**src/rtl/mem_store_buffer.sv**
```systemverilog
// Store buffer between the MEM stage and the data-memory port. Stores retire
// into a small FIFO and drain in the background; loads forward the youngest matching store.
module mem_store_buffer #(
   parameter int ADDR_W   = 32,
   parameter int DATA_W   = 32,
   parameter int DEPTH    = 4,
   parameter int COALESCE = 1
) (
   input  logic                   CLK,
   input  logic                   RST,
   input  logic                   req_ren,
   input  logic                   req_wen,
   input  logic [ADDR_W-1:0]      req_addr,
   input  logic [DATA_W-1:0]      req_wdata,
   output logic                   req_hit,
   output logic [DATA_W-1:0]      req_rdata,
   input  logic                   drain_req,
   output logic                   drained,
   input  logic                   dhit,
   input  logic [DATA_W-1:0]      dmemload,
   output logic                   dmemREN,
   output logic                   dmemWEN,
   output logic [ADDR_W-1:0]      dmemaddr,
   output logic [DATA_W-1:0]      dmemstore,
   output logic [$clog2(DEPTH):0] count
);
   localparam int PTR_W = $clog2(DEPTH);
   localparam int CNT_W = PTR_W + 1;
   localparam logic [CNT_W-1:0] FULL_CNT = CNT_W'(DEPTH);

   typedef enum logic [1:0] {IDLE, WRITE, READ} state_t;

   state_t            state_reg, state_next;
   logic [PTR_W-1:0]  head_reg, tail_reg;
   logic [CNT_W-1:0]  count_reg, count_next;

   logic [DEPTH-1:0]  entry_valid;
   logic [ADDR_W-1:0] entry_addr [DEPTH];
   logic [DATA_W-1:0] entry_data [DEPTH];
   logic [DEPTH-1:0]  match_vec;

   logic              match_any;
   logic [PTR_W-1:0]  match_idx;
   logic [PTR_W-1:0]  scan_idx;
   logic              in_flight;
   logic              coalesce_ok;
   logic              store_ok;
   logic              do_push;
   logic              do_pop;
   logic              do_coalesce;
   logic              fwd_hit;
   logic              load_miss;

   // Per-entry storage: each slot owns its valid/addr/data registers.
   generate
      for (genvar gi = 0; gi < DEPTH; gi++) begin : g_entry
         logic              valid_reg;
         logic [ADDR_W-1:0] addr_reg;
         logic [DATA_W-1:0] data_reg;
         logic              push_sel;
         logic              pop_sel;
         logic              coal_sel;

         assign push_sel = do_push && (tail_reg == PTR_W'(gi));
         assign pop_sel  = do_pop && (head_reg == PTR_W'(gi));
         assign coal_sel = do_coalesce && (match_idx == PTR_W'(gi));

         always_ff @(posedge CLK) begin
            if (RST) begin
               valid_reg <= 1'b0;
               addr_reg  <= '0;
               data_reg  <= '0;
            end else begin
               if (push_sel) begin
                  valid_reg <= 1'b1;
                  addr_reg  <= req_addr;
                  data_reg  <= req_wdata;
               end else if (pop_sel) begin
                  valid_reg <= 1'b0;
               end
               if (coal_sel) begin
                  data_reg <= req_wdata;
               end
            end
         end

         assign entry_valid[gi] = valid_reg;
         assign entry_addr[gi]  = addr_reg;
         assign entry_data[gi]  = data_reg;
         assign match_vec[gi]   = valid_reg &&
                                  (addr_reg[ADDR_W-1:2] == req_addr[ADDR_W-1:2]);
      end
   endgenerate

   // Scan oldest to youngest so the last hit seen is the one closest to tail.
   always_comb begin
      match_any = 1'b0;
      match_idx = '0;
      scan_idx  = '0;
      for (int i = 0; i < DEPTH; i++) begin
         scan_idx = head_reg + PTR_W'(i);
         if (match_vec[scan_idx]) begin
            match_any = 1'b1;
            match_idx = scan_idx;
         end
      end
   end

   assign in_flight   = (state_reg == WRITE);
   assign coalesce_ok = (COALESCE != 0) && match_any &&
                        !(in_flight && (match_idx == head_reg));
   assign store_ok    = !RST && req_wen && !drain_req &&
                        ((count_reg < FULL_CNT) || coalesce_ok);
   assign do_coalesce = store_ok && coalesce_ok;
   assign do_push     = store_ok && !coalesce_ok;
   assign do_pop      = !RST && in_flight && dhit;
   assign fwd_hit     = req_ren && match_any;
   assign load_miss   = req_ren && !match_any;

   always_comb begin
      count_next = count_reg;
      if (do_push && !do_pop) begin
         count_next = count_reg + CNT_W'(1);
      end else if (do_pop && !do_push) begin
         count_next = count_reg - CNT_W'(1);
      end
   end

   always_ff @(posedge CLK) begin
      if (RST) begin
         state_reg <= IDLE;
         head_reg  <= '0;
         tail_reg  <= '0;
         count_reg <= '0;
      end else begin
         state_reg <= state_next;
         count_reg <= count_next;
         if (do_push) begin
            tail_reg <= tail_reg + 1'b1;
         end
         if (do_pop) begin
            head_reg <= head_reg + 1'b1;
         end
      end
   end

   // A pending load miss wins over starting a drain write; an issued write is never preempted.
   always_comb begin
      state_next = state_reg;
      unique case (state_reg)
         IDLE: begin
            if (load_miss) begin
               state_next = READ;
            end else if (count_reg != '0) begin
               state_next = WRITE;
            end
         end
         WRITE: begin
            if (dhit) begin
               state_next = IDLE;
            end
         end
         READ: begin
            if (dhit) begin
               state_next = IDLE;
            end
         end
         default: state_next = IDLE;
      endcase
   end

   always_comb begin
      dmemREN   = 1'b0;
      dmemWEN   = 1'b0;
      dmemaddr  = '0;
      dmemstore = '0;
      req_hit   = 1'b0;
      req_rdata = '0;
      if (!RST) begin
         unique case (state_reg)
            WRITE: begin
               dmemWEN   = 1'b1;
               dmemaddr  = entry_addr[head_reg];
               dmemstore = entry_data[head_reg];
            end
            READ: begin
               dmemREN  = 1'b1;
               dmemaddr = req_addr;
            end
            default: ;
         endcase

         if (fwd_hit) begin
            req_hit   = 1'b1;
            req_rdata = entry_data[match_idx];
         end else if ((state_reg == READ) && req_ren && dhit) begin
            req_hit   = 1'b1;
            req_rdata = dmemload;
         end else if (store_ok) begin
            req_hit = 1'b1;
         end
      end
   end

   assign drained = RST || ((count_reg == '0) && (state_reg == IDLE));
   assign count   = count_reg;

endmodule

```
**config.mk**
```make
export PLATFORM = asap7
export DESIGN_NAME = mem_store_buffer
export DESIGN_NICKNAME = d
export VERILOG_FILES = /design/src/rtl/mem_store_buffer.sv
export SDC_FILE = /design/constraint.sdc
export NUM_CORES = 1
export LEC_CHECK = 0
export BUFFER_PORTS_ARGS = -buffer_cell BUFx2_ASAP7_75t_R
export CORE_AREA = 1 1 23.6 23.8
export CORNER = BC
export CTS_CLUSTER_DIAMETER = 30
export CTS_CLUSTER_SIZE = 8
export DETAILED_ROUTE_END_ITERATION = 7
export DIE_AREA = 0 0 24.6 24.8
export GPL_ROUTABILITY_DRIVEN = 0
export GPL_TIMING_DRIVEN = 0
export HOLD_SLACK_MARGIN = 10.0
export PLACE_DENSITY = 0.85
export SLEW_MARGIN = 20
export SYNTH_ARGS = -nofsm -noshare
export SYNTH_HDL_FRONTEND = slang
export SYNTH_SLANG_ARGS = --single-unit
```
**constraint.sdc**
```tcl
# times in ps, capacitances in fF
create_clock -name CLK -period 1145 [get_ports CLK]
set_input_delay 57.25 -clock CLK [delete_from_list [all_inputs] [get_ports CLK]]
set_output_delay 57.25 -clock CLK [all_outputs]
set_load 5 [all_outputs]
```
# Word-level counts from Yosys, hierarchy flattened
# Index checks and enable logic that the tools add are counted.
# word_totals
regBits,269
inputBits,102
out_inout_bits,103
wordCells,169
# classes
n_addsub,6
n_lt_le_gt_ge,7
n_eq_ne,18
n_mux,62
bitwise_logic,2
reduce_logical,58
# op_table
op,count
$mux 32,20
$bmux 32 s2,3
$eq 30x30->1,4
$pmux 32 s2,1
$logic_and 1x1->1,32
$mux 1,24
$reduce_bool 2->1,9
$eq 2x2->1 const B,7
$mux 2,7
$lt 2x3->1 const B,4
$bmux 1 s2,4
$eq 2x1->1 const B,4
$logic_not 2->1,4
$logic_not 1->1,7
$ge 3x3->1 const B,2
$mux 3,2
$not 2->3,2
$add 2x1->2 const B,2
$add 2x2->2 const B,2
$pmux 2 s2,1
$add 3x1->3 const B,1
$logic_not 3->1,1
$lt 3x3->1 const B,1
$ne 3x3->1 const B,1
other kinds (7),8

# Longest topological paths before layout
# depth
word_depth,19
depth_mapped,17
depth_no_buf,13

# Worst setup path after synthesis
# OpenSTA, ideal clock, no wires.
# synth_path
kind,in2out
start,in req_addr[23]
end,out req_rdata[25]
t_arrival_ps,363.6
slack_ps,724.1
path_stages,12
n_path_buf,3
cell_sequence,BUFx2 -> XNOR2x2 -> OR4x1 -> OR5x1 -> OR4x1 -> AO32x1 -> AO21x1 -> BUFx2 -> BUFx2 -> OA211x2 -> OA21x2 -> AO21x1
# synth_via
elab_chain_cells,14
word_cells_on_any_way,31
classes_between,eq/ne (4); mux (21); bitwise (1); reduce/logical (5)
# synth_rtl
element,line,rtl
start: declaration,13,"input logic [ADDR_W-1:0] req_addr,"
$eq 30x30->1,91,(addr_reg[ADDR_W-1:2] == req_addr[ADDR_W-1:2]);
$logic_and 1x1->1,90,assign match_vec[gi] = valid_reg &&
$bmux 1 s2,102,if (match_vec[scan_idx]) begin
$mux 1 (implied by the code),102,
$mux 2 (4 in series),102,
$not 2->3 (implied by the code),195,req_rdata = entry_data[match_idx];
$bmux 32 s2,195,
$mux 32 (implied by the code) (2 in series),195,
$mux 32 (*),193,if (fwd_hit) begin
$mux 32 (*),179,if (!RST) begin
end: declaration,16,"output logic [DATA_W-1:0] req_rdata,"
# Mark *: on every way between the ends. The rest lies on a longest branch, timed or not. The select of a mux whose other input is x is not followed.

# Worst setup path after layout
# layout_path
start,reg g_entry[2].addr_reg[10]
end,out req_rdata[26]
# layout_via
elab_chain_cells,14
word_cells_on_any_way,25
classes_between,eq/ne (1); mux (21); bitwise (1); reduce/logical (2)
# layout_rtl
element,line,rtl
start: declaration,58,logic [ADDR_W-1:0] addr_reg;
start signal: assignment,76,addr_reg <= req_addr;
$eq 30x30->1 (*),91,
$logic_and 1x1->1 (*),90,
$bmux 1 s2,102,
$mux 1 (implied by the code),102,
$mux 2 (4 in series),102,
$not 2->3 (implied by the code),195,
$bmux 32 s2,195,
$mux 32 (implied by the code) (2 in series),195,
$mux 32 (*),193,
$mux 32 (*),179,
# Marks and branches as above.

==> impl_metrics.ini <==
[status]
status = complete, no violations

[yosys]
netlist_area_sq_um = 262
ys_top_cells_by_count = OA211x2, NAND2x1, DFFHQNx1
synthCells = 2178
yosysMostFrequentCell = OA211x2
ys.flop_type = DFFHQNx1
yosys.area.top_type_share_pct = 29.9
synth_nets = 2281
synthDistinctLibCells = 36
async_flop_share_pct = 0
yosysSeqAreaShare_pct = 29.9
synth.top_cells.by_area = DFFHQNx1, OA211x2, NAND2x1
synth.avg_cell_area_sq_um = 0.120
yosysTopAreaCell = DFFHQNx1
ys_ff_latch = 269
synth.yosys.warnings = 1

[hold_path]
hp-start = req_wdata[27]
hold_depth = 4
hold_class = input pin to flip-flop
whs_endpoint = g_entry[0].data_reg[27]

[floorplanning]
boundaryPins = 205
core_sq_um = 512
fp-row-count = 84
fp.dieW_microns = 24.6
die_h_microns = 24.8
die-area_sq_um = 610
initial_core_util_pct = 51.2

[cells_and_area]
drive_gt1_share_pct = 46.2
fin_util_pct = 58.1
final_nets = 2556
area_growth_syn_to_layout_pct = 13.5
antenna_cells = 0

[routing]
vias = 23400
ant_nets = 0
vias_per_cell = 8.93
initialDrtViolationCount = 636
first_pass_iters = 4
wl_per_cell_microns = 3.20
drc = 0
routed_wl_microns = 8410

[worst_setup_path]
cp-start-kind = flip-flop
crit_fanout = 10
cp-end-kind = output pin
cp.arrival_ps = 464
worstSetupPathType = flip-flop to output pin
r2r_slack_ps = 725
r2r_start = g_entry[2].addr_reg[25]
rr_worst_depth = 14
cp_data_required_time_ps = 1088
reg2reg_to = count[1]

[grt]
grt_pass1_wl_microns = 12000
grt.total_usage_pct = 16.0
first_global_vias = 20800
grt_overflow = 0
grt_max_degree = 13

[clocking]
numCtsBuffers = 39
cts_tree = built
path_clk_slew_ps = 8
clock_latency_ps = 76
htree_num_levels = 2
cts_sinks = 269
clock_path_buffers = 3
clockRootBuffer = BUFx8
cts_resized = 0

[power_and_ir_drop]
p_leak_uw = 0.219
max-vdd-ir-drop_mv = 1.57
p_per_area_nw_per_um2 = 3360

[timing]
finalMaxSlewViolations = 0
final-setup-viol-count = 0
slew_headroom_pct = 79.3
worst_clock_skew_ps = 11.6
worstMarginPinSlew_ps = 66.3
fmax_mhz = 1920
setup_tns_ps = 0
hold_viol_final = 0
post-route-period-util_pct = 45.6
fin_crit_ps = 522
rsz0062_at_grt = no

[placement]
hpwl_microns = 6310
place.port_buffers = 197

[run]
maxCapViolations = 0
## report_power, final
group	total (uW)	switching, uW	internal, uW
sequential	378	9.52	369
clock	484	178	305
combinational	136	70.9	65.4
## metrics by stage
step / instances / hold WS (ps) / cell area (sq um) / setup WS [ps] / power (uW)
3_3_place_gp: 2543 / 44.3 / 281 / 664 / 516
5_1_grt: 2623 / 10.9 / 297 / 614 / 1010
2_1_floorplan: 2178 / 42.9 / 262 / 724 / 486
6_report: 2623 / 13.6 / 297 / 623 / 999
3_5_place_dp: 2543 / 45.3 / 281 / 662 / 517
4_1_cts: 2622 / 10.2 / 297 / 626 / 993
## how the worst max path moves through the flow
stage / slack [ps] / cells past startpoint / end / start
after floorplan: 724 / 12 / req_rdata[25] / req_addr[23]
after global placement: 664 / 14 / req_rdata[26] / req_addr[29]
after detailed placement: 662 / 14 / req_rdata[26] / req_addr[29]
after CTS: 626 / 13 / req_rdata[26] / g_entry[2].addr_reg[10]
after global routing: 614 / 13 / req_rdata[26] / g_entry[2].addr_reg[10]
final: 623 / 13 / req_rdata[26] / g_entry[2].addr_reg[10]
## worst max-delay path, cell delays in order (launching register included)
cell,delay [ps]
DFFHQNx1,33
BUFx2,23
AO222x2,34
OR5x1,26
OR5x1,47
OR3x1,25
AO32x1,22
AO21x1,27
BUFx2,35
BUFx2,33
OA211x2,27
OA21x2,19
AO21x1,16
BUFx2,19
## final cells by class
cell class / count / area [sq um]
buffer: 220 / 17.2
clock buffer: 40 / 12.0
clock inverter: 3 / 1.43
fill: 2465 / 214
inverter: 214 / 9.36
multi-input combinational: 1475 / 157
sequential: 269 / 78.4
tap: 168 / 4.90
timing repair buffer: 234 / 17.1
## cells by family after synthesis
| group | count (synthesis) | synth area share [%] |
|---|---|---|
| xor+xnor | 85 | 5.21 |
| simple gates | 685 | 24.4 |
| compound gates | 704 | 30.2 |
| buf+inv | 434 | 10.1 |
| fa+ha+maj | 1 | 0.0779 |
| flops | 269 | 29.9 |
## cells in the final DEF (no fill, tap or decap), types with 8 or more instances in the layout
cell type / instances
AND3x1: 14
BUFx3: 22
OA21x2: 99
NOR3x1: 11
DFFHQNx1: 269
OR3x1: 108
BUFx6f: 8
XOR2x2: 15
OR5x1: 20
AND4x1: 13
AND2x2: 31
NAND2x1: 330
BUFx16f: 34
OAI22x1: 14
AOI21x1: 9
XNOR2x2: 69
NOR2x1: 48
OAI21x1: 47
OR4x1: 93
OR2x2: 8
INVx1: 214
AO22x1: 17
AO21x1: 96
OA211x2: 406
BUFx2: 419
## per-layer routing
metal / track usage (%) / up-vias / wire length (microns)
M7: 0.147 / - / 16
M6: 0 / 4 / 10
M5: 6.24 / 12 / 506
M4: 6.34 / 431 / 1520
M3: 33.0 / 2499 / 3990
M2: 32.6 / 12300 / 2360
M1: - / 8234 / -
## repair_timing
| item | in CTS | in global routing |
|---|---|---|
| setup buffers | 0 | 0 |
| setup endpoints to repair | 0 | 0 |
| hold endpoints to repair | 127 | 1 |
| hold buffers | 36 | 1 |
No activity file was read; power rests on OpenSTA's default activity.
